$ cat config.mk
export PLATFORM = asap7
export DESIGN_NAME = alu_pwr_seq
export DESIGN_NICKNAME = d
export VERILOG_FILES = /design/src/rtl/alu_pwr_pkg.sv /design/src/rtl/alu_pwr_timer.sv /design/src/rtl/alu_pwr_seq.sv
export SDC_FILE = /design/constraint.sdc
export NUM_CORES = 1
export LEC_CHECK = 0
export ABC_CLOCK_PERIOD_IN_PS = 324
export BUFFER_PORTS_ARGS = -buffer_cell BUFx3_ASAP7_75t_R
export CAP_MARGIN = 10
export CORE_UTILIZATION = 59
export CORNER = BC
export DETAILED_ROUTE_END_ITERATION = 12
export GPL_ROUTABILITY_DRIVEN = 0
export HOLD_SLACK_MARGIN = 3.0
export MAX_ROUTING_LAYER = M5
export PLACE_DENSITY = 0.87
export SLEW_MARGIN = 20
export SYNTH_ARGS = -nofsm -noshare
export SYNTH_HDL_FRONTEND = slang
export SYNTH_SLANG_ARGS = --single-unit
$ cat constraint.sdc
# times in ps, capacitances in fF
create_clock -name clk -period 324 [get_ports clk]
set_input_delay 97.2 -clock clk [delete_from_list [all_inputs] [get_ports clk]]
set_output_delay 97.2 -clock clk [all_outputs]
set_load 1 [all_outputs]
$ cat src/rtl/alu_pwr_pkg.sv
// Shared types and constants for the ALU power sequencer.
//   pwr_state_e : sequencer state encodings
//   pwr_ctl_t   : boundary control vector {pwr_en, iso_en, save, restore}
//   ctl_of()    : per-state control vector
//   cnt_width() : dwell counter width for the given cycle parameters
package alu_pwr_pkg;

  typedef enum logic [2:0] {
    ST_ON      = 3'd0,
    ST_SAVE    = 3'd1,
    ST_ISO     = 3'd2,
    ST_OFF     = 3'd3,
    ST_PWRUP   = 3'd4,
    ST_RESTORE = 3'd5
  } pwr_state_e;

  typedef struct packed {
    logic pwr_en;
    logic iso_en;
    logic save;
    logic restore;
  } pwr_ctl_t;

  localparam pwr_ctl_t CTL_ON      = pwr_ctl_t'(4'b1000);
  localparam pwr_ctl_t CTL_SAVE    = pwr_ctl_t'(4'b1010);
  localparam pwr_ctl_t CTL_ISO     = pwr_ctl_t'(4'b1100);
  localparam pwr_ctl_t CTL_OFF     = pwr_ctl_t'(4'b0100);
  localparam pwr_ctl_t CTL_PWRUP   = pwr_ctl_t'(4'b1100);
  localparam pwr_ctl_t CTL_RESTORE = pwr_ctl_t'(4'b1101);

  // Boundary controls driven while in state s; unreachable codes look like ON.
  function automatic pwr_ctl_t ctl_of(input pwr_state_e s);
    pwr_ctl_t c;
    case (s)
      ST_ON:      c = CTL_ON;
      ST_SAVE:    c = CTL_SAVE;
      ST_ISO:     c = CTL_ISO;
      ST_OFF:     c = CTL_OFF;
      ST_PWRUP:   c = CTL_PWRUP;
      ST_RESTORE: c = CTL_RESTORE;
      default:    c = CTL_ON;
    endcase
    return c;
  endfunction

  // Width holding the largest dwell value without wrapping.
  function automatic int unsigned cnt_width(input int unsigned a,
                                            input int unsigned b,
                                            input int unsigned c);
    int unsigned m;
    m = a;
    if (b > m) m = b;
    if (c > m) m = c;
    return $clog2(m + 1);
  endfunction

endpackage

$ cat src/rtl/alu_pwr_timer.sv
// Loadable saturating down counter shared by the sequencer's dwell phases.
//   clk, rst_n : clock, async active-low reset (resets to RST_VAL)
//   load       : load load_val (wins over dec)
//   load_val   : value to load
//   dec        : decrement by one, holding at zero
//   done_c     : counter is zero (combinational)
module alu_pwr_timer #(
  parameter int unsigned W       = 4,
  parameter int unsigned RST_VAL = 0
) (
  input  logic         clk,
  input  logic         rst_n,
  input  logic         load,
  input  logic [W-1:0] load_val,
  input  logic         dec,
  output logic         done_c
);

  logic [W-1:0] cnt_q;

  // Count register; saturates at zero so long waits never wrap.
  always_ff @(posedge clk or negedge rst_n) begin
    if (!rst_n) begin
      cnt_q <= W'(RST_VAL);
    end else if (load) begin
      cnt_q <= load_val;
    end else if (dec && (cnt_q != '0)) begin
      cnt_q <= cnt_q - W'(1);
    end
  end

  assign done_c = (cnt_q == '0);

endmodule

$ cat src/rtl/alu_pwr_seq.sv
// Power sequencer for the switchable ALU domain: orders save/isolation/switch
// on power-down and switch/restore/de-isolation on power-up, and gates ALU
// starts through a req/ack handshake.
//   clk, rst_n     : clock, async active-low reset
//   start_req      : requester op request (level, held until start_ack)
//   sleep_req      : software power-down request (level)
//   wake_req       : software power-up request (level)
//   auto_sleep_en  : enable idle-timeout power-down
//   busy           : ALU busy
//   start_out      : one-cycle start pulse to the ALU
//   start_ack      : same as start_out, returned to the requester
//   alu_pwr_en     : power switch enable
//   iso_en         : isolation enable
//   save, restore  : one-cycle retention pulses
//   domain_ready   : high only in ON
//   pwr_state      : current state encoding
module alu_pwr_seq
  import alu_pwr_pkg::*;
#(
  parameter int unsigned ISO_CYCLES    = 2,
  parameter int unsigned PWR_UP_CYCLES = 4,
  parameter int unsigned IDLE_CYCLES   = 8
) (
  input  logic       clk,
  input  logic       rst_n,
  input  logic       start_req,
  input  logic       sleep_req,
  input  logic       wake_req,
  input  logic       auto_sleep_en,
  input  logic       busy,
  output logic       start_out,
  output logic       start_ack,
  output logic       alu_pwr_en,
  output logic       iso_en,
  output logic       save,
  output logic       restore,
  output logic       domain_ready,
  output logic [2:0] pwr_state
);

  localparam int unsigned CW = cnt_width(ISO_CYCLES, PWR_UP_CYCLES, IDLE_CYCLES);

  pwr_state_e    state_q, state_d;
  logic          start_q, start_d;
  logic          wake_pend_q, wake_pend_d;
  logic          ready_q;
  pwr_ctl_t      ctl_q;
  logic          tmr_load, tmr_dec, tmr_done;
  logic [CW-1:0] tmr_val;

  // One counter serves ISO/PWRUP dwell and, in ON, idle counting (counts down
  // from IDLE_CYCLES-1, so zero means the idle timeout is reached).
  alu_pwr_timer #(
    .W       (CW),
    .RST_VAL (IDLE_CYCLES - 1)
  ) u_timer (
    .clk      (clk),
    .rst_n    (rst_n),
    .load     (tmr_load),
    .load_val (tmr_val),
    .dec      (tmr_dec),
    .done_c   (tmr_done)
  );

  // Next state, start pulse, timer control.
  always_comb begin
    state_d     = state_q;
    start_d     = 1'b0;
    wake_pend_d = wake_pend_q;
    tmr_load    = 1'b0;
    tmr_dec     = 1'b0;
    tmr_val     = CW'(IDLE_CYCLES - 1);
    case (state_q)
      ST_ON: begin
        if (start_req && !busy && !start_q) begin
          start_d  = 1'b1;
          tmr_load = 1'b1;
        end else if (!busy && !start_q &&
                     (sleep_req || (auto_sleep_en && tmr_done))) begin
          state_d = ST_SAVE;
        end else if (!busy && !start_req && !start_q) begin
          tmr_dec = 1'b1;
        end else begin
          tmr_load = 1'b1;
        end
      end
      ST_SAVE: begin
        // A wake seen mid power-down is remembered and acted on from OFF.
        wake_pend_d = wake_pend_q | wake_req;
        state_d     = ST_ISO;
        tmr_load    = 1'b1;
        tmr_val     = CW'(ISO_CYCLES - 1);
      end
      ST_ISO: begin
        wake_pend_d = wake_pend_q | wake_req;
        if (tmr_done) state_d = ST_OFF;
        else          tmr_dec = 1'b1;
      end
      ST_OFF: begin
        if (wake_req || start_req || wake_pend_q) begin
          state_d     = ST_PWRUP;
          wake_pend_d = 1'b0;
          tmr_load    = 1'b1;
          tmr_val     = CW'(PWR_UP_CYCLES - 1);
        end
      end
      ST_PWRUP: begin
        if (tmr_done) state_d = ST_RESTORE;
        else          tmr_dec = 1'b1;
      end
      ST_RESTORE: begin
        state_d  = ST_ON;
        tmr_load = 1'b1;
      end
      default: begin
        state_d     = ST_ON;
        wake_pend_d = 1'b0;
        tmr_load    = 1'b1;
      end
    endcase
  end

  // State and output registers; outputs follow the next state so they change
  // on the same edge as the state.
  always_ff @(posedge clk or negedge rst_n) begin
    if (!rst_n) begin
      state_q     <= ST_ON;
      start_q     <= 1'b0;
      wake_pend_q <= 1'b0;
      ready_q     <= 1'b1;
      ctl_q       <= CTL_ON;
    end else begin
      state_q     <= state_d;
      start_q     <= start_d;
      wake_pend_q <= wake_pend_d;
      ready_q     <= (state_d == ST_ON);
      ctl_q       <= ctl_of(state_d);
    end
  end

  assign start_out    = start_q;
  assign start_ack    = start_q;
  assign alu_pwr_en   = ctl_q.pwr_en;
  assign iso_en       = ctl_q.iso_en;
  assign save         = ctl_q.save;
  assign restore      = ctl_q.restore;
  assign domain_ready = ready_q;
  assign pwr_state    = 3'(state_q);

endmodule

* Word-level counts from Yosys, hierarchy flattened
Index checks and enable logic that the tools add are counted.
** Word-level totals
- Flip-flop bits (word level) :: 14
- Bits of input ports :: 7
- Output and inout bits :: 10
- Logic and storage cells :: 72
** Cells by class
- $add $sub $neg :: 1
- Equality and inequality tests :: 11
- Muxes and demuxes :: 25
- Bitwise gates (word level) :: 2
- Reductions and logical operators :: 24
** Operators by type and width (count)
- 2-to-1 mux 3 bit :: 6
- one-hot mux 4 bit (4 select lines) :: 1
- one-hot mux 3 bit (5 select lines) :: 1
- equality test 3 x 2 -> 1 bit, second input constant :: 4
- equality test 3 bit, second input constant :: 4
- 2-to-1 mux 1 bit :: 11
- logical AND 1 bit :: 8
- 2-to-1 mux 4 bit :: 2
- equality test 3 x 1 -> 1 bit, second input constant :: 2
- logical NOT 3 bit :: 2
- one-hot mux 1 bit (3 select lines) :: 2
- one-hot mux 3 bit (2 select lines) :: 1
- OR reduction 2 bit :: 3
- logical NOT 4 bit :: 1
- nonzero test 4 bit :: 1
- subtractor 4 x 1 -> 4 bit, second input constant :: 1
- logical NOT 1 bit :: 3
- logical OR 1 bit :: 3
- OR reduction 3 bit :: 1
- != test 2 bit, second input constant :: 1
- one-hot mux 1 bit (2 select lines) :: 1
- AND reduction 2 bit :: 1
- nonzero test 2 bit :: 1
- inverter 1 bit :: 1
- bitwise OR 1 bit :: 1

* Logic depth before layout (Yosys ltp)
- Depth after elaboration :: 10
- Mapped depth :: 6
- Gate-level depth less buffers :: 5

* Modules after synthesis
A second synthesis with hierarchy kept.
** Second synthesis, totals
- Cells, all modules :: 89
- Area, all modules :: 12.451 µm²
** By module, submodules not included
- alu_pwr_seq :: instances 1, cells each 63, area an instance 8.704 µm², seq. area each 3.791 µm²
- alu_pwr_timer :: instances 1, cells each 26, area an instance 3.747 µm², seq. area each 1.516 µm²

* Worst setup path after synthesis
No wires, ideal clock.
- Kind :: in2reg
- From :: input start_req
- To :: register u_timer.cnt_q[2]
- Setup time :: 14.7 ps
- Data arrival time :: 190.3 ps
- Data required time :: 309.3 ps
- Path slack :: 119.0 ps
- Stages :: 4
- Buffers on the path :: 0
- Cell sequence :: OR5x2 > OAI21x1 > AO21x2 > AO22x2
** On the way
- Longest elaborated chain between the ends :: 9
- Elaborated cells between the ends (all ways) :: 21
- Those cells by class :: mux (12); reduce/logical (9)
** Ends and longest elaborated chain
- start, declared :: RTL line alu_pwr_seq.sv:26 : input logic start_req,
- logical NOT 1 bit :: RTL line alu_pwr_seq.sv:81 : end else if (!busy && !start_req && !start_q) begin
- logical AND 1 bit (2 in a row) :: RTL line alu_pwr_seq.sv:81
- 2-to-1 mux 1 bit :: RTL line alu_pwr_seq.sv:81
- 2-to-1 mux 1 bit :: RTL line alu_pwr_seq.sv:78 : end else if (!busy && !start_q &&
- 2-to-1 mux 1 bit :: RTL line alu_pwr_seq.sv:75 : if (start_req && !busy && !start_q) begin
- one-hot mux 1 bit (2 select lines) :: RTL line alu_pwr_seq.sv:73 : case (state_q)
- logical AND 1 bit :: RTL line alu_pwr_timer.sv:27 : end else if (dec && (cnt_q != '0)) begin
- nonzero test 2 bit (no source line)
- end signal, assigned :: RTL line alu_pwr_timer.sv:24 : cnt_q <= W'(RST_VAL);
- end signal, assigned :: RTL line alu_pwr_timer.sv:26 : cnt_q <= load_val;
- end signal, assigned :: RTL line alu_pwr_timer.sv:28 : cnt_q <= cnt_q - W'(1);
- end, declared :: RTL line alu_pwr_timer.sv:19 : logic [W-1:0] cnt_q;
Several ways; a longest one is shown, not always the timed one.
A chain may end at the register's enable or synchronous reset.

* Worst setup path after layout
- From :: register state_q[1] (netlist: pwr_state[1])
- To :: output pwr_state[1]
** RTL lines
- start, declared :: RTL line alu_pwr_seq.sv:43 : pwr_state_e state_q, state_d;
- start signal, assigned :: RTL line alu_pwr_seq.sv:133 : state_q <= state_d;
- end, declared :: RTL line alu_pwr_seq.sv:38 : output logic [2:0] pwr_state
No word-level cell between the ends.

==> results.yml <==
synthesis:
  post_synth_main_area_contributors: "DFFASRHQNx1_ASAP7_75t_R (44%), INVx1_ASAP7_75t_R (5.8%), NOR2x1_ASAP7_75t_R (5.1%)"
  synth_seq_area_share_pct: 44.2
  synthCells: 87
  synth_top_area_share_pct: 44.2
  synthesis.area_um2: 12.0
  post_synth_most_frequent_cells: "INVx1_ASAP7_75t_R (16), DFFASRHQNx1_ASAP7_75t_R (14), NOR2x1_ASAP7_75t_R (7), AO21x1_ASAP7_75t_R (5), NAND2x1_ASAP7_75t_R (5)"
  yosys_register_bits: 14
  synth_async_sr_flop_share_pct: 100
  number_of_synthesis_warnings: 1
  synth_cell_type_count: 32
  synth_top_flop_cell: "DFFASRHQNx1_ASAP7_75t_R"
  synth_most_common_cell: "INVx1_ASAP7_75t_R"
  dominant_cell_type_by_area_after_synthesis: "DFFASRHQNx1_ASAP7_75t_R"
  post_synth.cell_area_avg_um2: 0.138
grt:
  grt_start_max_net_pins: 15
  grt_pass1_wl_um: 344
  groute.layer.m2.usage_pct: 14.3
  global_route.usage.m4_pct: 2.40
  groute.layer.m3.usage_pct: 13.3
  grt_busiest_layer: "M2"
  overflow: 0
  grt_pass1_vias: 759
  global_route.usage.total_pct: 8.30
drt:
  dr.pass1.iters: 3
  final_antenna_net_count: 0
  post_drt_wl_per_cell_um: 1.39
  m3WireLength_um: 104
  vias_per_cell: 5.54
  vias: 814
  wl_m2_um: 75
  m4RoutedLength_um: 20
  drt-initial-drc-count: 19
  drt_drc_violations_left: 0
  wl_final_um: 205
layout:
  layout-drive-gt1-share_pct: 31.3
  synth_to_final_area_change_pct: 22.2
  design.final.nets: 124
  antenna_diode_count: 0
  finalCoreUtilization_pct: 75.8
power_and_ir_drop:
  vdd.ir_drop.worst_v: 0.00648
  power.density_cell_area_mw_per_mm2: 19000
  cellLeakagePower_nw: 7.23
floorplan:
  die_h_um: 6.51
  row_count: 16
  dieArea_um2: 42.4
  ios: 17
  start_util_pct: 62.0
  design.core.area_um2: 19.4
  die_w_um: 6.51
clocking:
  cts_setup_buffers: 0
  cts.root.buffer_cell: "BUFx2_ASAP7_75t_R"
  cts-htree-levels: 1
  ctsLongestPathBuffers: 2
  clock_sink_count: 14
  clk_latency_ps: 30
  post_cts_repair_resize_count: 0
  holdBufCountCts: 0
  clk_pin_slew_worst_paths_ps: 18
  cts_tree: "done"
  cts_made_buffers: 3
placed_design:
  io_buffers: 16
  dpl.hpwl_um: 172
timing:
  timing.final.setup_violations: 0
  rsz0062_at_grt: "false"
  final_period_minus_worst_setup_slack_ps: 243
  final-max-slew-violation-count: 0
  final_critical_path_share_of_the_clock_period_pct: 75.0
  timing_hold_violations_final: 0
  setup-tns-final_ps: 0
  maximum_clock_rate_ghz: 4.12
  timing.slew.headroom_pct: 74.7
  worst_clock_skew_ps: 2.43
  slew_of_the_pin_with_the_lowest_slew_margin_ps: 81.0
critical_path:
  worst_ep_arrival_time_ps: 146
  cp.buffers_inverters: 2
  r2r_setup_slack_ps: 113
  worst_setup_path_start_kind: "flip-flop"
  setup.worst_path.end_class: "output port"
  crit_path_cell_trace: "INVx1 > BUFx3"
  path_class: "reg2out"
  max_stage_delay_ps: 70
  critical-path-slowest-cell: "DFFASRHQNx1_ASAP7_75t_R"
  cpLargestDelayFamily: "flip-flops"
  critical_path.max_fanout: 9
  critical_path_required_ps: 227
run_status:
  status: "finished clean"
job:
  timing.max_cap.violations: 0
min_path:
  timing.hold.worst.class: "reg2reg"
flip-flops by register name (all words and copies together) (netlist names):
signal         flops
domain_ready       1
alu_pwr_en         1
pwr_state          3
wake_pend_q        1
start_ack          1
u_timer.cnt_q      4
save               1
restore            1
iso_en             1
power breakdown:
| part | internal [mW] | total [mW] | switching [mW] |
|---|---|---|---|
| logic | 0.0776 | 0.141 | 0.0637 |
| registers | 0.0806 | 0.106 | 0.0253 |
| clock network | 0.0126 | 0.0313 | 0.0187 |
| total | 0.171 | 0.278 | 0.108 |
metrics by stage:
stage,power (mW),area [um2],hold slack (ps),std cells,worst slack [ps]
floorplan,0.225,12.6,40.8,100,119
global placement,0.245,14.5,42.7,144,103
detailed placement,0.248,14.5,43.2,144,100
CTS,0.278,14.7,43.1,147,82.1
global route,0.288,14.7,45.1,147,75.2
finish,0.278,14.7,43.1,147,81.1
area by class of cell:
class / instances / area (um2)
fillers: 111 / 4.68
tie cells: 14 / 0.612
inverters: 18 / 0.816
multi-input cells: 50 / 5.39
clock buffers: 3 / 0.219
repair buffers: 16 / 1.40
well taps: 32 / 0.933
flip-flops and latches: 14 / 5.31
final timing paths:
check                                  from          endpoint  depth (start not counted)
setup / recovery               pwr_state[1]      pwr_state[1]                          2
hold / removal             u_timer.cnt_q[3]  u_timer.cnt_q[3]                          1
setup reg to reg               pwr_state[2]  u_timer.cnt_q[1]                          5
hold reg to reg            u_timer.cnt_q[3]  u_timer.cnt_q[3]                          1
max in group asynchronous             rst_n  u_timer.cnt_q[0]                          1
min in group asynchronous             rst_n      pwr_state[1]                          1
cells in the final DEF (no fill, tap or decap), types with 2 or more instances in the layout:
| master | Yosys | final |
|---|---|---|
| AND2x2_ASAP7_75t_R | 2 | 2 |
| AND3x1_ASAP7_75t_R | 4 | 4 |
| AND4x1_ASAP7_75t_R | 3 | 3 |
| AO21x1_ASAP7_75t_R | 5 | 5 |
| AOI21x1_ASAP7_75t_R | 2 | 2 |
| BUFx2_ASAP7_75t_R | 1 | 3 |
| BUFx3_ASAP7_75t_R | 1 | 16 |
| DFFASRHQNx1_ASAP7_75t_R | 14 | 14 |
| INVx1_ASAP7_75t_R | 16 | 16 |
| INVx2_ASAP7_75t_R | 2 | 2 |
| NAND2x1_ASAP7_75t_R | 5 | 5 |
| NOR2x1_ASAP7_75t_R | 7 | 7 |
| OAI21x1_ASAP7_75t_R | 2 | 2 |
| OR3x1_ASAP7_75t_R | 3 | 3 |
| TIEHIx1_ASAP7_75t_R | 1 | 14 |
| XOR2x2_ASAP7_75t_R | 2 | 2 |
logic make-up (layout without fill, tap and decap cells):
family,after synthesis,count (layout),synth area share [%]
flip-flops,14,14,44.2
AO/OA/AOI/OAI,17,17,17.1
other,1,14,0.364
AND/OR/NAND/NOR,30,30,23.8
buffers and inverters,22,37,10.6
XOR/XNOR,3,3,4.00
layer usage:
metal	part of all wire, %	up-vias
M4	9.8	6
M6	0	0
M5	2.0	0
M2	37	431
M1	-	328
M7	0	-
M3	51	49
(Power assumes the default switching activity.)
